Note: the PDK is modified. The flow below ran on ASAP7 with modified .lib files, in which the cells' delays, pin capacitances and power were randomly rescaled. The results are therefore not those of the original ASAP7. The other PDK files (.lef, .gds, wire RC) are unchanged.

## src/rtl/prog_loader_pkg.sv

```systemverilog
// rtl/prog_loader_pkg.sv - shared constants, state encoding and length helper for the program loader
package prog_loader_pkg;

    localparam logic [7:0] MAGIC_0 = 8'h41;
    localparam logic [7:0] MAGIC_1 = 8'h53;
    localparam logic [7:0] MAGIC_2 = 8'h52;
    localparam logic [7:0] MAGIC_3 = 8'h4D;

    localparam int DEFAULT_ADDR_WIDTH = 7;

    typedef enum logic [3:0] {
        ST_MAGIC0,
        ST_MAGIC1,
        ST_MAGIC2,
        ST_MAGIC3,
        ST_LEN,
        ST_DATA,
        ST_CSUM,
        ST_DONE,
        ST_ERROR
    } state_e;

    // Largest image the program RAM can hold, in bytes
    function automatic int max_len(input int addr_width);
        return 1 << addr_width;
    endfunction

endpackage

```

## src/rtl/prog_loader.sv

```systemverilog
// rtl/prog_loader.sv - framed byte-stream writer for program RAM; holds the CPU in reset until a good image lands
module prog_loader
    import prog_loader_pkg::*;
#(
    parameter int ADDR_WIDTH = DEFAULT_ADDR_WIDTH
) (
    input  logic                  clk,
    input  logic                  reset,
    input  logic [7:0]            in_data,
    input  logic                  in_valid,
    output logic                  in_ready,
    input  logic                  start,
    output logic [ADDR_WIDTH-1:0] mem_addr,
    output logic [7:0]            mem_data,
    output logic                  mem_write_en,
    output logic                  cpu_reset,
    output logic                  done,
    output logic                  error
);

    localparam int MAX_LEN = max_len(ADDR_WIDTH);

    state_e                state_q, state_d;
    logic [ADDR_WIDTH-1:0] addr_q, addr_d;
    logic [7:0]            rem_q, rem_d;
    logic [7:0]            csum_q, csum_d;
    logic [ADDR_WIDTH-1:0] mem_addr_q, mem_addr_d;
    logic [7:0]            mem_data_q, mem_data_d;
    logic                  we_q, we_d;
    logic                  cpu_reset_q, cpu_reset_d;
    logic                  done_q, done_d;
    logic                  error_q, error_d;
    logic                  xfer;

    assign in_ready     = (state_q != ST_DONE) && (state_q != ST_ERROR);
    assign xfer         = in_valid && in_ready;
    assign mem_addr     = mem_addr_q;
    assign mem_data     = mem_data_q;
    assign mem_write_en = we_q;
    assign cpu_reset    = cpu_reset_q;
    assign done         = done_q;
    assign error        = error_q;

    always_comb begin
        state_d     = state_q;
        addr_d      = addr_q;
        rem_d       = rem_q;
        csum_d      = csum_q;
        mem_addr_d  = mem_addr_q;
        mem_data_d  = mem_data_q;
        we_d        = 1'b0;
        cpu_reset_d = cpu_reset_q;
        done_d      = done_q;
        error_d     = error_q;

        if (start) begin
            // Any byte offered alongside start is swallowed here
            state_d     = ST_MAGIC0;
            addr_d      = '0;
            rem_d       = '0;
            csum_d      = '0;
            cpu_reset_d = 1'b0;
            done_d      = 1'b0;
            error_d     = 1'b0;
        end else if (xfer) begin
            unique case (state_q)
                ST_MAGIC0: if (in_data == MAGIC_0) state_d = ST_MAGIC1;
                ST_MAGIC1: begin
                    if (in_data == MAGIC_1)      state_d = ST_MAGIC2;
                    else if (in_data == MAGIC_0) state_d = ST_MAGIC1;
                    else                         state_d = ST_MAGIC0;
                end
                ST_MAGIC2: begin
                    if (in_data == MAGIC_2)      state_d = ST_MAGIC3;
                    else if (in_data == MAGIC_0) state_d = ST_MAGIC1;
                    else                         state_d = ST_MAGIC0;
                end
                ST_MAGIC3: begin
                    if (in_data == MAGIC_3)      state_d = ST_LEN;
                    else if (in_data == MAGIC_0) state_d = ST_MAGIC1;
                    else                         state_d = ST_MAGIC0;
                end
                ST_LEN: begin
                    addr_d = '0;
                    csum_d = '0;
                    rem_d  = in_data;
                    if (int'({24'd0, in_data}) > MAX_LEN) begin
                        state_d     = ST_ERROR;
                        error_d     = 1'b1;
                        cpu_reset_d = 1'b0;
                    end else if (in_data == 8'd0) begin
                        state_d = ST_CSUM;
                    end else begin
                        state_d = ST_DATA;
                    end
                end
                ST_DATA: begin
                    we_d       = 1'b1;
                    mem_addr_d = addr_q;
                    mem_data_d = in_data;
                    csum_d     = csum_q ^ in_data;
                    // Counter wraps after a full-size image; harmless since no write follows
                    addr_d     = addr_q + ADDR_WIDTH'(1);
                    rem_d      = rem_q - 8'd1;
                    if (rem_q == 8'd1) state_d = ST_CSUM;
                end
                ST_CSUM: begin
                    if (in_data == csum_q) begin
                        state_d     = ST_DONE;
                        done_d      = 1'b1;
                        cpu_reset_d = 1'b1;
                    end else begin
                        state_d     = ST_ERROR;
                        error_d     = 1'b1;
                        cpu_reset_d = 1'b0;
                    end
                end
                default: ;
            endcase
        end
    end

    always_ff @(posedge clk or negedge reset) begin
        if (!reset) begin
            state_q     <= ST_MAGIC0;
            addr_q      <= '0;
            rem_q       <= '0;
            csum_q      <= '0;
            mem_addr_q  <= '0;
            mem_data_q  <= '0;
            we_q        <= 1'b0;
            cpu_reset_q <= 1'b0;
            done_q      <= 1'b0;
            error_q     <= 1'b0;
        end else begin
            state_q     <= state_d;
            addr_q      <= addr_d;
            rem_q       <= rem_d;
            csum_q      <= csum_d;
            mem_addr_q  <= mem_addr_d;
            mem_data_q  <= mem_data_d;
            we_q        <= we_d;
            cpu_reset_q <= cpu_reset_d;
            done_q      <= done_d;
            error_q     <= error_d;
        end
    end

endmodule

```

## config.mk

```make
export PLATFORM = asap7
export DESIGN_NAME = prog_loader
export DESIGN_NICKNAME = d
export VERILOG_FILES = /design/src/rtl/prog_loader_pkg.sv /design/src/rtl/prog_loader.sv
export SDC_FILE = /design/constraint.sdc
export NUM_CORES = 1
export LEC_CHECK = 0
export BUFFER_PORTS_ARGS = -buffer_cell BUFx2_ASAP7_75t_R
export CAP_MARGIN = 20
export CORE_MARGIN = 1.2
export CORE_UTILIZATION = 45
export CORNER = WC
export CTS_BUF_LIST = BUFx2_ASAP7_75t_R
export DETAILED_ROUTE_END_ITERATION = 12
export PLACE_DENSITY = 0.63
export SYNTH_ARGS = -nofsm -noshare
export SYNTH_HDL_FRONTEND = slang
export SYNTH_SLANG_ARGS = --single-unit
export WC_NLDM_LIB_FILES = /design/modified/asap7sc7p5t_AO_RVT_SS_nldm_211120.lib /design/modified/asap7sc7p5t_INVBUF_RVT_SS_nldm_220122.lib /design/modified/asap7sc7p5t_OA_RVT_SS_nldm_211120.lib /design/modified/asap7sc7p5t_SIMPLE_RVT_SS_nldm_211120.lib /design/modified/asap7sc7p5t_SEQ_RVT_SS_nldm_220123.lib
```

## constraint.sdc

```tcl
# times in ps, capacitances in fF
create_clock -name clk -period 830 [get_ports clk]
set_input_delay 83 -clock clk [delete_from_list [all_inputs] [get_ports clk]]
set_output_delay 83 -clock clk [all_outputs]
set_load 1 [all_outputs]
```

## asap7_excerpts/config.mk

```make
# Some lines of asap7/config.mk
# A value set with ?= is a default, which the design's own settings replace.
export DONT_USE_CELLS          = *x1p*_ASAP7* *xp*_ASAP7*
export DONT_USE_CELLS          += SDF* ICG*
export IO_PLACER_H             ?= M4
export IO_PLACER_V             ?= M5
export PLACE_DENSITY ?= 0.60
export MIN_ROUTING_LAYER       ?= M2
export MIN_CLK_ROUTING_LAYER   ?= M4
export MAX_ROUTING_LAYER       ?= M7
```

## asap7_excerpts/tech.lef

```lef
# Some lines of asap7/lef/asap7_tech_1x_201209.lef
LAYER M2
  TYPE ROUTING ;
  DIRECTION HORIZONTAL ;
  WIDTH 0.018 ;
  PITCH 0.045 0.036 ;
END M2
LAYER M3
  TYPE ROUTING ;
  DIRECTION VERTICAL ;
  PITCH 0.036 ;
  WIDTH 0.018 ;
END M3
LAYER M4
  TYPE ROUTING ;
  DIRECTION HORIZONTAL ;
  PITCH 0.048 ;
  WIDTH 0.024 ;
END M4
LAYER M5
  TYPE ROUTING ;
  DIRECTION VERTICAL ;
  PITCH 0.048 ;
  WIDTH 0.024 ;
END M5
LAYER M6
  TYPE ROUTING ;
  DIRECTION HORIZONTAL ;
  PITCH 0.064 ;
  WIDTH 0.032 ;
END M6
LAYER M7
  TYPE ROUTING ;
  DIRECTION VERTICAL ;
  PITCH 0.064 ;
  WIDTH 0.032 ;
  TYPE ROUTING ;
  DIRECTION VERTICAL ;
END M7
# Some lines of asap7/lef/asap7sc7p5t_28_R_1x_220121a.lef
SITE asap7sc7p5t
  CLASS CORE ;
  SIZE 0.054 BY 0.270 ;
END asap7sc7p5t
```

## asap7_excerpts/setRC.tcl

```tcl
# Some lines of asap7/setRC.tcl
# kohm/um and fF/um, for estimates until the routed wires are extracted.
set_layer_rc -layer M2 -resistance 4.62311E-02 -capacitance 1.84542E-01
set_layer_rc -layer M3 -resistance 3.63251E-02 -capacitance 1.53955E-01
set_layer_rc -layer M4 -resistance 2.03083E-02 -capacitance 1.89434E-01
set_layer_rc -layer M5 -resistance 1.93005E-02 -capacitance 1.71593E-01
set_layer_rc -layer M6 -resistance 1.18619E-02 -capacitance 1.76146E-01
set_layer_rc -layer M7 -resistance 1.25311E-02 -capacitance 1.47030E-01
set_wire_rc -signal -resistance 3.23151E-02 -capacitance 1.73323E-01
set_wire_rc -clock -resistance 5.13971E-02 -capacitance 1.44549E-01
```

## asap7_excerpts/modified/cells.lib

```liberty
/* modified .lib: these are not the original PDK's values */
/* An excerpt, not the whole library; the values are the modified ones that the flow read. It holds,
   for a selection of cell families, the type with the most instances after synthesis of the first
   run. It also covers part of the worst setup path after layout of the first run. Some of that
   path's arcs have their delay table, with only the index points near the path's slews and loads.
   Where several tables fit an arc's edges, the slowest sets its delay; tables that set no delay on
   this path are left out. The other tables are samples, cut to their first index points. Units and
   nominal conditions, the same in each file, are given once. Everything else is left out. */
/* /design/modified/asap7sc7p5t_AO_RVT_SS_nldm_211120.lib (modified) */
library (asap7sc7p5t_AO_RVT_SS_nldm_211120) {
  delay_model : table_lookup;
  capacitive_load_unit (1,ff);
  leakage_power_unit : "1pW";
  time_unit : "1ps";
  voltage_unit : "1V";
  nom_voltage : 0.63;
  lu_table_template (delay_template_7x7_x1) {
    variable_1 : input_net_transition;
    variable_2 : total_output_net_capacitance;
  }
  power_lut_template (power_template_7x7_x1) {
    variable_1 : input_transition_time;
    variable_2 : total_output_net_capacitance;
  }
  cell (AO21x1_ASAP7_75t_R) {
    area : 0.08748;
    leakage_power () {
      value : 638.228;
    }
    pin (Y) {
      direction : output;
      function : "(A1 * A2) + (B)";
      timing () {
        related_pin : "A1";
        timing_sense : positive_unate;
        timing_type : combinational;
        cell_rise (delay_template_7x7_x1) {
          index_1 ("5, 10");
          index_2 ("0.72, 1.44, 2.88");
          values ( \
            "24.5304, 29.7503, 39.3674", \
            "25.7857, 31.0087, 40.6244" \
          );
        }
      }
      internal_power () {
        related_pin : "B";
        when : "(!A1 * !A2)";
        rise_power (power_template_7x7_x1) {
          index_1 ("5, 10");
          index_2 ("0.72, 1.44");
          values ( \
            "0.154401, 0.159466", \
            "0.149929, 0.15519" \
          );
        }
      }
    }
    pin (A1) {
      direction : input;
      capacitance : 0.514506;
    }
    pin (A2) {
      direction : input;
      capacitance : 0.528252;
    }
    pin (B) {
      direction : input;
      capacitance : 0.529141;
    }
  }
}
/* /design/modified/asap7sc7p5t_INVBUF_RVT_SS_nldm_220122.lib (modified) */
library (asap7sc7p5t_INVBUF_RVT_SS_nldm_211120) {
  lu_table_template (delay_template_7x7_x1) {
    variable_1 : input_net_transition;
    variable_2 : total_output_net_capacitance;
  }
  power_lut_template (power_template_7x7_x1) {
    variable_1 : input_transition_time;
    variable_2 : total_output_net_capacitance;
  }
  cell (BUFx2_ASAP7_75t_R) {
    area : 0.0729;
    leakage_power () {
      value : 754.36;
    }
    pin (Y) {
      direction : output;
      function : "A";
      timing () {
        related_pin : "A";
        timing_sense : positive_unate;
        timing_type : combinational;
        cell_fall (delay_template_7x7_x1) {
          index_1 ("80, 160");
          index_2 ("2.88, 5.76, 11.52, 23.04");
          values ( \
            "54.93, 62.9381, 77.2273, 104.69", \
            "69.67, 78.098, 92.7551, 120.396" \
          );
        }
      }
    }
    pin (A) {
      direction : input;
      capacitance : 0.6078;
    }
  }
  cell (INVx1_ASAP7_75t_R) {
    area : 0.04374;
    leakage_power () {
      value : 502.082;
    }
    pin (Y) {
      direction : output;
      function : "!A";
      timing () {
        related_pin : "A";
        timing_sense : negative_unate;
        timing_type : combinational;
        cell_fall (delay_template_7x7_x1) {
          index_1 ("80, 160");
          index_2 ("5.76, 11.52, 23.04");
          values ( \
            "51.529, 75.0613, 121.174", \
            "71.1246, 100.628, 147.886" \
          );
        }
      }
      internal_power () {
        related_pin : "A";
        rise_power (power_template_7x7_x1) {
          index_1 ("5, 10");
          index_2 ("0.72, 1.44");
          values ( \
            "0.119848, 0.121698", \
            "0.116422, 0.119059" \
          );
        }
      }
    }
    pin (A) {
      direction : input;
      capacitance : 0.463013;
    }
  }
}
/* /design/modified/asap7sc7p5t_OA_RVT_SS_nldm_211120.lib (modified) */
library (asap7sc7p5t_OA_RVT_SS_nldm_211120) {
  lu_table_template (delay_template_7x7_x1) {
    variable_1 : input_net_transition;
    variable_2 : total_output_net_capacitance;
  }
  cell (OA21x2_ASAP7_75t_R) {
    area : 0.10206;
    leakage_power () {
      value : 1572.28;
    }
    pin (Y) {
      direction : output;
      function : "(A1 * B) + (A2 * B)";
      timing () {
        related_pin : "B";
        timing_sense : positive_unate;
        timing_type : combinational;
        when : "(A1 * !A2)";
        cell_rise (delay_template_7x7_x1) {
          index_1 ("40, 80, 160");
          index_2 ("1.44, 2.88");
          values ( \
            "34.9631, 40.0008", \
            "42.1442, 47.3287", \
            "52.6006, 58.022" \
          );
        }
      }
    }
    pin (A1) {
      direction : input;
      capacitance : 0.554045;
    }
    pin (A2) {
      direction : input;
      capacitance : 0.586358;
    }
    pin (B) {
      direction : input;
      capacitance : 0.574137;
    }
  }
}
/* /design/modified/asap7sc7p5t_SIMPLE_RVT_SS_nldm_211120.lib (modified) */
library (asap7sc7p5t_SIMPLE_RVT_SS_nldm_211120) {
  lu_table_template (delay_template_7x7_x1) {
    variable_1 : input_net_transition;
    variable_2 : total_output_net_capacitance;
  }
  cell (AND2x2_ASAP7_75t_R) {
    area : 0.08748;
    leakage_power () {
      value : 1468;
    }
    pin (Y) {
      direction : output;
      function : "(A * B)";
      timing () {
        related_pin : "A";
        timing_sense : positive_unate;
        timing_type : combinational;
        cell_rise (delay_template_7x7_x1) {
          index_1 ("5, 10, 20");
          index_2 ("1.44, 2.88, 5.76");
          values ( \
            "37.681, 45.2365, 58.5439", \
            "39.5799, 47.1316, 60.4484", \
            "43.0682, 50.5964, 63.909" \
          );
        }
      }
    }
    pin (A) {
      direction : input;
      capacitance : 0.438546;
    }
    pin (B) {
      direction : input;
      capacitance : 0.48058;
    }
  }
  cell (NAND2x1_ASAP7_75t_R) {
    area : 0.08748;
    leakage_power () {
      value : 499.751;
    }
    pin (Y) {
      direction : output;
      function : "(!A) + (!B)";
    }
    pin (A) {
      direction : input;
      capacitance : 0.776915;
    }
    pin (B) {
      direction : input;
      capacitance : 0.776533;
    }
  }
  cell (NAND2x2_ASAP7_75t_R) {
    area : 0.1458;
    pin (Y) {
      direction : output;
      function : "(!A) + (!B)";
      timing () {
        related_pin : "B";
        timing_sense : negative_unate;
        timing_type : combinational;
        cell_rise (delay_template_7x7_x1) {
          index_1 ("80, 160");
          index_2 ("2.88, 5.76, 11.52");
          values ( \
            "52.5373, 70.2856, 97.1898", \
            "70.957, 95.3688, 132.252" \
          );
        }
      }
    }
    pin (A) {
      direction : input;
      capacitance : 1.50462;
    }
    pin (B) {
      direction : input;
      capacitance : 1.6052;
    }
  }
  cell (NOR2x1_ASAP7_75t_R) {
    area : 0.08748;
    leakage_power () {
      value : 1136.13;
    }
    pin (Y) {
      direction : output;
      function : "(!A * !B)";
      timing () {
        related_pin : "A";
        timing_sense : negative_unate;
        timing_type : combinational;
        cell_rise (delay_template_7x7_x1) {
          index_1 ("5, 10");
          index_2 ("0.72, 1.44, 2.88");
          values ( \
            "14.2236, 18.9667, 28.3494", \
            "15.8883, 20.6666, 30.0879" \
          );
        }
      }
    }
    pin (A) {
      direction : input;
      capacitance : 1.03423;
    }
    pin (B) {
      direction : input;
      capacitance : 1.05122;
    }
  }
  cell (OR2x2_ASAP7_75t_R) {
    area : 0.08748;
    pin (Y) {
      direction : output;
      function : "(A) + (B)";
      timing () {
        related_pin : "B";
        timing_sense : positive_unate;
        timing_type : combinational;
        cell_rise (delay_template_7x7_x1) {
          index_1 ("40, 80");
          index_2 ("2.88, 5.76, 11.52");
          values ( \
            "36.2531, 44.4004, 60.0767", \
            "45.289, 53.5139, 69.2453" \
          );
        }
      }
    }
    pin (A) {
      direction : input;
      capacitance : 0.397349;
    }
    pin (B) {
      direction : input;
      capacitance : 0.40893;
    }
  }
  cell (OR3x1_ASAP7_75t_R) {
    area : 0.08748;
    leakage_power () {
      value : 781.131;
    }
    pin (Y) {
      direction : output;
      function : "(A) + (B) + (C)";
      timing () {
        related_pin : "C";
        timing_sense : positive_unate;
        timing_type : combinational;
        cell_rise (delay_template_7x7_x1) {
          index_1 ("40, 80, 160");
          index_2 ("5.76, 11.52, 23.04");
          values ( \
            "54.6942, 85.7212, 147.583", \
            "61.9321, 92.9838, 154.849", \
            "71.7887, 102.819, 164.824" \
          );
        }
      }
    }
    pin (A) {
      direction : input;
      capacitance : 0.46131;
    }
    pin (B) {
      direction : input;
      capacitance : 0.429159;
    }
    pin (C) {
      direction : input;
      capacitance : 0.429596;
    }
  }
  cell (TIEHIx1_ASAP7_75t_R) {
    area : 0.04374;
    leakage_power () {
      value : 0.530404;
    }
    pin (H) {
      direction : output;
      function : "1";
    }
  }
  cell (XOR2x1_ASAP7_75t_R) {
    area : 0.17496;
    leakage_power () {
      value : 1484.18;
    }
    pin (Y) {
      direction : output;
      function : "(A * !B) + (!A * B)";
      timing () {
        related_pin : "A";
        timing_sense : positive_unate;
        timing_type : combinational;
        when : "!B";
        cell_rise (delay_template_7x7_x1) {
          index_1 ("5, 10, 20");
          index_2 ("0.72, 1.44");
          values ( \
            "38.3969, 46.1781", \
            "41.1792, 48.9569", \
            "46.7496, 54.4349" \
          );
        }
      }
    }
    pin (A) {
      direction : input;
      capacitance : 1.70317;
    }
    pin (B) {
      direction : input;
      capacitance : 1.71248;
    }
  }
}
/* /design/modified/asap7sc7p5t_SEQ_RVT_SS_nldm_220123.lib (modified) */
library (asap7sc7p5t_SEQ_RVT_SS_nldm_220123) {
  lu_table_template (delay_template_7x7) {
    variable_1 : input_net_transition;
    variable_2 : total_output_net_capacitance;
  }
  power_lut_template (passive_power_template_7x1) {
    variable_1 : input_transition_time;
  }
  cell (DFFASRHQNx1_ASAP7_75t_R) {
    area : 0.37908;
    leakage_power () {
      value : 1882.06;
    }
    pin (QN) {
      direction : output;
      function : "IQN";
      timing () {
        related_pin : "CLK";
        timing_sense : non_unate;
        timing_type : rising_edge;
        cell_fall (delay_template_7x7) {
          index_1 ("20, 40, 80");
          index_2 ("2.88, 5.76, 11.52");
          values ( \
            "108.339, 128.678, 161.033", \
            "115.184, 135.509, 167.899", \
            "126.126, 146.472, 178.867" \
          );
        }
      }
    }
    pin (CLK) {
      direction : input;
      capacitance : 0.47738;
      internal_power () {
        when : "(!D * !RESETN * !SETN * !QN)";
        rise_power (passive_power_template_7x1) {
          index_1 ("5, 10, 20");
          values ( \
            "0.252599, 0.250728, 0.247765" \
          );
        }
      }
    }
    pin (D) {
      direction : input;
      capacitance : 0.580592;
    }
    pin (RESETN) {
      direction : input;
      capacitance : 0.774428;
    }
    pin (SETN) {
      direction : input;
      capacitance : 1.12905;
    }
    ff (IQN,IQNN) {
      clear : "!SETN";
      clocked_on : "CLK";
      next_state : "!D";
      preset : "!RESETN";
    }
  }
}
```

Results with the modified .lib:
Word level (Yosys, flattened, before mapping)
Index checks and enable logic that the tools add are counted.
{"block": "totals", "output_inout_bits": 20, "word_cells": 87, "reg_bits": 46, "inputBits": 12}
{"block": "op_classes", "eq_ne": 18, "mux": 38, "order_cmp": 1, "bitwise_logic": 2, "n_reduce_logical": 16, "n_addsub": 2}
{"cell": "equality test 8 x 7 -> 1 bit (second input constant)", "n": 4}
{"cell": "2-to-1 mux 8 bit", "n": 4}
{"cell": "one-hot mux 8 bit (2 select lines)", "n": 2}
{"cell": "one-hot mux 4 bit (7 select lines)", "n": 1}
{"cell": "2-to-1 mux 4 bit", "n": 6}
{"cell": "2-to-1 mux 1 bit", "n": 16}
{"cell": "2-to-1 mux 7 bit", "n": 2}
{"cell": "one-hot mux 7 bit (2 select lines)", "n": 1}
{"cell": "equality test 4 x 3 -> 1 bit (second input constant)", "n": 3}
{"cell": "!= test 3 bit (second input constant)", "n": 4}
{"cell": "AND reduction 3 bit", "n": 3}
{"cell": "equality test 4 x 2 -> 1 bit (second input constant)", "n": 2}
{"cell": "equality test 8 x 1 -> 1 bit (second input constant)", "n": 1}
{"cell": "equality test 8 bit", "n": 1}
{"cell": "> comparator 8 bit (second input constant)", "n": 1}
{"cell": "logical NOT 8 bit", "n": 1}
{"cell": "AND reduction 4 bit", "n": 2}
{"cell": "nonzero test 8 bit", "n": 1}
{"cell": "subtractor 8 x 1 -> 8 bit (second input constant)", "n": 1}
{"cell": "XOR 8 bit", "n": 1}
{"cell": "adder 7 x 1 -> 7 bit (second input constant)", "n": 1}
{"cell": "2-to-1 mux 2 bit", "n": 3}
{"cell": "nonzero test 2 bit", "n": 3}
{"cell": "nonzero test 3 bit", "n": 2}
{"cell": "other kinds (9)", "n": 11}

Logic depth before layout (Yosys ltp)
Gate-level depths: netlist of the first run.
{"block": "depth", "word_depth": 6, "mapped_depth": 9, "depth_no_buf": 6}

Worst setup path after synthesis of the first run
Ideal clock, no wire load.
{"block": "synth_path", "path_kind": "reg-to-reg", "from": "register state_q[1]", "to": "register mem_addr_q[0], in the netlist mem_addr[0]", "arrival_ps": 415.7, "setup_time_ps": 33.6, "n_path_buf": 2, "synth_period_minus_slack_ps": 449.2, "path_slack_ps": 380.8, "t_required_ps": 796.4, "stages_incl_launch_ff": 9, "cell_sequence": "DFFASRHQNx1 NAND2x2 OR3x1 OR3x1 INVx1 BUFx6f BUFx12f NAND2x1 OA21x2"}
{"block": "synth_between", "elab_chain_cells": 4, "elab_cells_between_ends": 6, "cone_classes": "eq/ne: 3; reduce/logical: 3"}
{"element": "from (decl)", "line_no": "prog_loader.sv:23", "source": "state_e state_q, state_d;"}
{"element": "from (signal assigned)", "line_no": "prog_loader.sv:136", "source": "state_q <= state_d;"}
{"element": "!= test 4 x 3 -> 1 bit / != test 4 bit (equally long branches)", "line_no": "prog_loader.sv:35", "source": "assign in_ready = (state_q != ST_DONE) && (state_q != ST_ERROR);"}
{"element": "logical AND 1 bit", "line_no": "prog_loader.sv:35"}
{"element": "logical AND 1 bit", "line_no": "prog_loader.sv:36", "source": "assign xfer = in_valid && in_ready;"}
{"element": "AND reduction 3 bit (no source line) *"}
{"element": "to (signal assigned)", "line_no": "prog_loader.sv:140", "source": "mem_addr_q <= mem_addr_d;"}
{"element": "to (decl)", "line_no": "prog_loader.sv:27", "source": "logic [ADDR_WIDTH-1:0] mem_addr_q, mem_addr_d;"}
Mark *: on every way between the ends. The rest lies on a longest branch, timed or not.
A chain may end at the register's enable or synchronous reset.

Final worst setup path of the first run
{"block": "layout_path", "from": "register state_q[3]", "to": "register mem_addr_q[1], in the netlist mem_addr[1]"}
Same word-level chain as after synthesis.

Use of the excerpt's cells after synthesis of the first run
{"lib_cell": "DFFASRHQNx1", "n": 46, "area_um2": 17.438}
{"lib_cell": "INVx1", "n": 43, "area_um2": 1.881}
{"lib_cell": "AO21x1", "n": 26, "area_um2": 2.274}
{"lib_cell": "NAND2x1", "n": 20, "area_um2": 1.750}
{"lib_cell": "AND2x2", "n": 19, "area_um2": 1.662}
{"lib_cell": "OA21x2", "n": 18, "area_um2": 1.837}
{"lib_cell": "NOR2x1", "n": 14, "area_um2": 1.225}
{"lib_cell": "OR3x1", "n": 11, "area_um2": 0.962}
{"lib_cell": "XOR2x1", "n": 8, "area_um2": 1.400}
{"lib_cell": "BUFx2", "n": 8, "area_um2": 0.583}
{"lib_cell": "OR2x2", "n": 3, "area_um2": 0.262}
{"lib_cell": "NAND2x2", "n": 2, "area_um2": 0.292}
{"lib_cell": "TIEHIx1", "n": 1, "area_um2": 0.044}
{"lib_cell": "types not in the excerpt (20)", "n": 77, "area_um2": 9.142}
{"lib_cell": "all cells", "n": 296, "area_um2": 40.751}

Slew, load and delay along the final worst setup path of the first run
Loads are pin plus wire capacitance. Wire resistance can move a delay away from a plain table lookup.
{"block": "layout_launch", "path_kind": "reg-to-reg", "launch_clock_arrival_ps": 83.9}
{"lib_cell": "DFFASRHQNx1", "pins": "CLK to QN", "edges": "rise to fall", "wire_delay_in_ps": 0.0, "input_transition_ps": 63.7, "output_load_fF": 7.57, "arc_delay_ps": 151.8, "out_arrival_ps": 235.7}
{"lib_cell": "NAND2x2", "pins": "B to Y", "edges": "fall to rise", "wire_delay_in_ps": 0.9, "input_transition_ps": 106.6, "output_load_fF": 3.70, "arc_delay_ps": 64.2, "out_arrival_ps": 300.8}
{"lib_cell": "OR2x2", "pins": "B to Y", "edges": "rise to rise", "wire_delay_in_ps": 0.2, "input_transition_ps": 74.8, "output_load_fF": 10.19, "arc_delay_ps": 63.4, "out_arrival_ps": 364.4}
{"lib_cell": "OR3x1", "pins": "C to Y", "edges": "rise to rise", "wire_delay_in_ps": 1.1, "input_transition_ps": 69.7, "output_load_fF": 11.29, "arc_delay_ps": 88.7, "out_arrival_ps": 454.2}
{"lib_cell": "INVx1", "pins": "A to Y", "edges": "rise to fall", "wire_delay_in_ps": 2.7, "input_transition_ps": 146.0, "output_load_fF": 15.73, "arc_delay_ps": 111.5, "out_arrival_ps": 568.4}
{"lib_cell": "BUFx2", "pins": "A to Y", "edges": "fall to fall", "wire_delay_in_ps": 3.2, "input_transition_ps": 156.7, "output_load_fF": 8.96, "arc_delay_ps": 85.2, "out_arrival_ps": 656.9}
{"lib_cell": "NAND2x1", "pins": "B to Y", "edges": "fall to rise", "wire_delay_in_ps": 0.9, "input_transition_ps": 56.7, "output_load_fF": 0.73, "arc_delay_ps": 35.1, "out_arrival_ps": 692.9}
{"lib_cell": "OA21x2", "pins": "B to Y", "edges": "rise to rise", "wire_delay_in_ps": 0.1, "input_transition_ps": 48.8, "output_load_fF": 0.69, "arc_delay_ps": 33.9, "out_arrival_ps": 726.8}
{"block": "layout_path_end", "arrival_ps": 726.9, "t_required_ps": 891.6, "path_slack_ps": 164.7}

Results with the modified .lib:
==> results of run 1 <==
-- worst max-delay path: stages, from the launching register on --
cell,delay [ps]
DFFASRHQNx1,152
NAND2x2,64
OR2x2,63
OR3x1,89
INVx1,111
BUFx2,85
NAND2x1,35
OA21x2,34
-- state kept, by name, summed over array words and instances (netlist names) --
register      flops
mem_write_en      1
addr_q            7
rem_q             8
done              1
mem_addr          7
cpu_reset         1
error             1
state_q           4
csum_q            8
mem_data          8
-- metal layers --
layer  share of wire (%)  global-route usage (%)  vias up
M6                     0                       0        0
M5                   3.5                    2.02        0
M4                   7.5                    1.93       24
M7                     0                       0        -
M2                    42                    17.1     1637
M3                    47                    13.6      149
M1                     -                       -     1091
-- through the flow --
| stage | total power [mW] | utilization [%] |
|---|---|---|
| 2_1_floorplan | 0.0506 | - |
| 6_report | 0.0810 | 53.3 |
| 4_1_cts | 0.0816 | 53.3 |
| 3_3_place_gp | 0.0556 | 52.7 |
| 5_1_grt | 0.0837 | 53.3 |
| 3_5_place_dp | 0.0556 | 52.7 |
-- final cells by class --
cell class | count | share of cell area [%]
Clock inverter | 2 | 0.347
Tie cell | 46 | 4.35
Sequential cell | 46 | 37.7
Multi-Input combinational cell | 192 | 43.1
Timing Repair Buffer | 33 | 5.20
Inverter | 44 | 4.19
Clock buffer | 5 | 0.788
Tap cell | 68 | 4.29
-- worst max path at each step --
stage	startpoint	endpoint	slack, ps	cells past startpoint
after floorplan	state_q[1]	mem_addr[0]	381	8
after global placement	state_q[3]	mem_addr[1]	195	7
after detailed placement	state_q[3]	mem_addr[1]	182	7
after CTS	state_q[3]	mem_addr[1]	172	7
after global routing	state_q[3]	mem_addr[2]	142	7
final	state_q[3]	mem_addr[1]	165	7
-- where the power goes --
part	internal, mW	total (mW)	switching, mW
clock network	0.00919	0.0266	0.0175
registers	0.0394	0.0406	0.00116
logic	0.00661	0.0138	0.00698
total	0.0552	0.0810	0.0256
-- logic make-up after synthesis --
kind of cell	after synthesis	synth area share [%]
AND/OR/NAND/NOR	97	22.5
AO/OA/AOI/OAI	85	22.2
buffers and inverters	57	8.12
flip-flops	46	42.8
XOR/XNOR	10	4.22
other	1	0.107
-- cell usage in the layout, fill, tap and decap left out, types with 3 or more instances in the layout --
cell	n
BUFx2	38
OAI22x1	3
OR4x1	4
NOR2x1	14
AND4x1	10
AO22x1	3
AO32x1	6
OA211x2	10
AND3x1	7
XOR2x1	8
AO21x1	26
OR3x1	11
TIEHIx1	46
DFFASRHQNx1	46
OA21x2	18
AOI21x1	10
OAI21x1	8
INVx1	44
AND2x2	19
OR2x2	3
NAND2x1	20
-- cell usage after synthesis, types with 6 or more instances --
cell | n | area (µm²)
OAI21x1 | 8 | 0.933
AO32x1 | 6 | 0.700
XOR2x1 | 8 | 1.40
AND2x2 | 19 | 1.66
OA211x2 | 10 | 1.17
AOI21x1 | 10 | 1.17
AO21x1 | 26 | 2.27
NOR2x1 | 14 | 1.22
AND4x1 | 10 | 1.02
BUFx2 | 8 | 0.583
NAND2x1 | 20 | 1.75
OA21x2 | 18 | 1.84
AND3x1 | 7 | 0.612
INVx1 | 43 | 1.88
OR3x1 | 11 | 0.962
DFFASRHQNx1 | 46 | 17.4
==> results by group, run 1 <==
STA
  • Endpoints failing setup: 0
  • Total Neg Setup Slack: 0 ps
  • Min Tclk post-route: between 600 and 700 ps
  • RSZ-0062 raised after global routing: false
  • Fin. Hold Viols: 0
  • Fin Hold WS: a little over 6 ps
  • Setup Skew: 10.2 ps
  • Max Fclk: 1.50 GHz
  • Final period util: between 80 and 90%
  • Setup ws final: 165 ps
  • Actual slew at the worst max-slew pin: 250 ps
  • Final Max Tran Viols: 0
  • Worst slew margin: 21.8%

Synthesis
  • Unique cell type count in the Yosys netlist: 33
  • Cells after synthesis: 296
  • Mapped Area: 40.8 µm²
  • #FFs+latches synth: 46
  • Synth warn: 1
  • Predominant post-synthesis flop cell: DFFASRHQNx1
  • Syn_area_per_cell: 0.138 µm²
  • Synth async-reset ratio: 100%
  • Seq/Total Area, Yosys: 42.8%

Global route
  • Congestion Overflow GR: 0
  • Largest net degree at the start of global routing: 27
  • Vias in the first global route: 2,672
  • Gr usage total: 7.08%
  • First-pass GRT wire length: 1.30 mm

Floorplanning
  • Core area: 86.8 µm²
  • Number of core rows: 34
  • I/O Pins: 32
  • Die Y: 11.9 µm
  • Horiz. Die Dim: around 12 µm
  • Die area: 142 µm²
  • Starting Density: 47.0%

Clock network
  • Hold buffers post-CTS: 0
  • Postcts setup bufs: 0
  • CTS max path bufs: 2
  • Clock Tree Root: BUFx2
  • Clock sinks: between 40 and 50
  • H-tree levels: 2
  • CTS tree: built
  • Post-CTS resize count: 0
  • Worst-Skew Late Latency: 86 ps
  • Clock transition at path regs: around 67 ps
  • Inserted Clock Buffers: 5

Critical path
  • Worst EP arrival: roughly 730 ps
  • Crit Path Class: reg2reg
  • R2r endpoint: mem_addr[1]
  • Worst reg2reg path depth: 7
  • CP Data Required Time: slightly below 900 ps
  • Critical Path Source Type: flip-flop
  • CP max FO: 19
  • CP endpoint kind: flip-flop
  • R2r setup slk: 165 ps
  • R2r startpoint: state_q[3]

Finish
  • Ant. Diodes: 0
  • Synthesis-to-layout area growth: 13.5%
  • Register area: between 15 and 20 µm²
  • Fraction of layout cells with a size suffix above 1: 26.9%
  • Area of all placed cells without fillers: 46.3 µm²
  • Multi-input gate area: 20.0 µm²
  • Final nets: 380
  • Fillcell total: ~500
  • Final cell count without fillers: around 440

Detailed routing
  • DR WL/cell: 1.86 µm
  • Final ANT Viol Nets: 0
  • DRC Markers: 0
  • Vias post-DR: 2,901
  • Routed M4 length: 61 µm
  • M2 WL: 338 µm
  • 1st-pass router iterations: 3
  • M3 WL: between 300 and 400 µm
  • WL final: roughly 800 µm
  • DRT iter0 DRCs: 41
  • Vias per std cell: ~6.7

Place
  • Dpl ws: 182 ps
  • Hpwl dp: 598 µm
  • Routability cong.: roughly 0.58
  • Placed Cells: 429
  • Dpl cell area: 45.7 µm²
  • PortBufs: 31

Outcome
  • Run status: complete, no violations

Power and ir drop
  • Peak VDD IR: 0.588 mV
  • Pwr/cell area: between 1500 and 2000 mW/mm²
  • Total leakage power: 268 nW

Job
  • Max Cap Viol: 0

Hold path
  • HP Class: in2async
(Power assumes the default switching activity.)
==> run 2: changes to the inputs <==
clock period = 690 ps   (was 830 ps; I/O delays follow)
Results with the modified .lib:
==> results by group, run 2 (synthesized netlist as in run 1, its figures left out) <==
Critical path
  • Slowest Stage Delay on Critical Path: 151 ps (was 152 ps)
  • Worst Path Buf+Inv: 2 (unchanged)
  • Critical Path Source Type: flip-flop (unchanged)
  • CP endpoint kind: flip-flop (unchanged)
  • Crit-path cells: NAND2x2 -> OR3x1 -> OR3x1 -> INVx1 -> BUFx3 -> NAND2x1 -> AOI21x1 (was NAND2x2 -> OR2x2 -> OR3x1 -> INVx1 -> BUFx2 -> NAND2x1 -> OA21x2)
  • Crit Path Class: reg2reg (unchanged)
  • CP Data Required Time: 748 ps (was 892 ps)
  • Slowest cell on the critical path: DFFASRHQNx1 (unchanged)
  • Worst path top cell family by delay: simple AND/OR/NAND/NOR gates (unchanged)
  • CP max FO: 21 (was 19)
  • Most used cell, CP: OR3x1
  • Worst EP arrival: 608 ps (was 727 ps)

Detailed routing
  • DR WL/cell: 1.78 µm (was 1.86 µm)
  • DRT iter0 DRCs: 102 (was 41)
  • Vias per std cell: 6.59 (was 6.65)
  • Vias post-DR: 2,900 (was 2,901)
  • 1st-pass router iterations: 4 (was 3)
  • WL final: 781 µm (was 809 µm)
  • DRC Markers: 0 (unchanged)
  • Final ANT Viol Nets: 0 (unchanged)

STA
  • Final period util: 79.8% (was 80.2%)
  • Actual slew at the worst max-slew pin: 239 ps (was 250 ps)
  • Worst slew margin: 25.5% (was 21.8%)
  • RSZ-0062 raised after global routing: false (unchanged)
  • Fin. Hold Viols: 0 (unchanged)
  • Final Max Tran Viols: 0 (unchanged)
  • Total Neg Setup Slack: 0 ps (unchanged)
  • Min Tclk post-route: 550 ps (was 665 ps)
  • Endpoints failing setup: 0 (unchanged)
  • Setup Skew: 10.5 ps (was 10.2 ps)
  • Max Fclk: 1.82 GHz (was 1.50 GHz)

Clock network
  • Inserted Clock Buffers: 5 (unchanged)
  • Clock Tree Root: BUFx2 (unchanged)
  • CTS tree: built (unchanged)
  • CTS max path bufs: 2 (unchanged)
  • Worst-Skew Late Latency: 88 ps (was 86 ps)
  • Clock sinks: 46 (unchanged)
  • Clock transition at path regs: 73 ps (was 67 ps)
  • H-tree levels: 2 (unchanged)
  • Postcts setup bufs: 0 (unchanged)

Global route
  • First-pass GRT wire length: 1.23 mm (was 1.30 mm)
  • Gr usage total: 6.76% (was 7.08%)
  • Vias in the first global route: 2,669 (was 2,672)
  • Congestion Overflow GR: 0 (unchanged)
  • Largest net degree at the start of global routing: 27 (unchanged)

Power and ir drop
  • Total leakage power: 271 nW (was 268 nW)
  • Peak VDD IR: 0.754 mV (was 0.588 mV)
  • Pwr/cell area: 2150 mW/mm² (was 1750 mW/mm²)

Floorplanning
  • I/O Pins: 32 (unchanged)
  • Number of core rows: 34 (unchanged)
  • Starting Density: 47.0% (unchanged)
  • Die Y: 11.9 µm (unchanged)
  • Die area: 142 µm² (unchanged)
  • Core area: 86.8 µm² (unchanged)
  • Horiz. Die Dim: 11.9 µm (unchanged)

Outcome
  • Run status: complete, no violations (unchanged)

Finish
  • Ant. Diodes: 0 (unchanged)
  • Synthesis-to-layout area growth: 15.0% (was 13.5%)
  • Most frequent cells in the layout: 46 x DFFASRHQNx1, 46 x TIEHIx1, 43 x INVx1 (was 46 x DFFASRHQNx1, 46 x TIEHIx1, 44 x INVx1)
  • Final nets: 383 (was 380)
  • Area of all placed cells without fillers: 46.8 µm² (was 46.3 µm²)
  • Fraction of layout cells with a size suffix above 1: 28.0% (was 26.9%)

Place
  • Hpwl dp: 579 µm (was 598 µm)
  • Routability cong.: 0.590 (was 0.582)
  • PortBufs: 31 (unchanged)
  • Dpl cell area: 45.8 µm² (was 45.7 µm²)

Hold path
  • HP Class: in2async (unchanged)

Job
  • Max Cap Viol: 0 (unchanged)
==> run 2: timing repair <==
item	in CTS	in global routing
hold buffers	2	0
endpoints found under the hold margin	23	0
gates resized for setup	0	0
==> run 2: area by class of cell <==
class / instances / area [µm²]
fill: 492 / 39.9
multi-input combinational: 192 / 20.0
sequential: 46 / 17.4
timing repair buffer: 36 / 2.64
tie: 46 / 2.01
tap: 68 / 1.98
inverter: 44 / 1.94
clock inverter: 3 / 0.510
clock buffer: 5 / 0.365
==> run 2: through the flow <==
step	utilization, %	setup slack [ps]	total power, mW	hold slack (ps)	cells
final	54.0	140	0.101	11.5	440
after global routing	54.0	121	0.104	5.69	440
after CTS	54.0	146	0.102	10.4	440
after detailed placement	52.8	154	0.0668	81.0	430
after global placement	52.8	166	0.0668	80.3	430
after floorplan	-	241	0.0608	41.0	341
==> run 2: worst reg2reg max path, delay by kind of cell (launching register included) <==
family,cells,stage delay (ps)
buffers and inverters,2,124
AND/OR/NAND/NOR,4,222
flip-flops,1,151
AO/OA/AOI/OAI,1,26
==> run 2: routing by layer <==
layer  routed length [µm]  up-vias  global-route usage, %
M4                     60       26                   1.78
M7                      0        -                      0
M1                      -     1098                      -
M3                    387      138                   13.5
M6                      0        0                      0
M5                     23        0                   1.84
M2                    309     1638                   15.8
==> run 2: power breakdown <==
part | leakage [nW] | internal (mW) | total (mW) | switching (mW)
Combinational | 222 | 0.00813 | 0.0167 | 0.00836
Sequential | 43.5 | 0.0474 | 0.0488 | 0.00136
Clock | 5.32 | 0.0127 | 0.0351 | 0.0225
Total | 271 | 0.0682 | 0.101 | 0.0322
==> run 2: final timing paths <==
kind,from,endpoint,slack (ps),depth (start not counted)
setup / recovery,state_q[3],csum_q[1],140,7
hold / removal,reset,addr_q[0],12,2
setup reg to reg,state_q[3],csum_q[1],140,7
hold reg to reg,mem_data[1],mem_data[1],77,1
max in group asynchronous,reset,cpu_reset,498,3
min in group clk,start,error,20,3
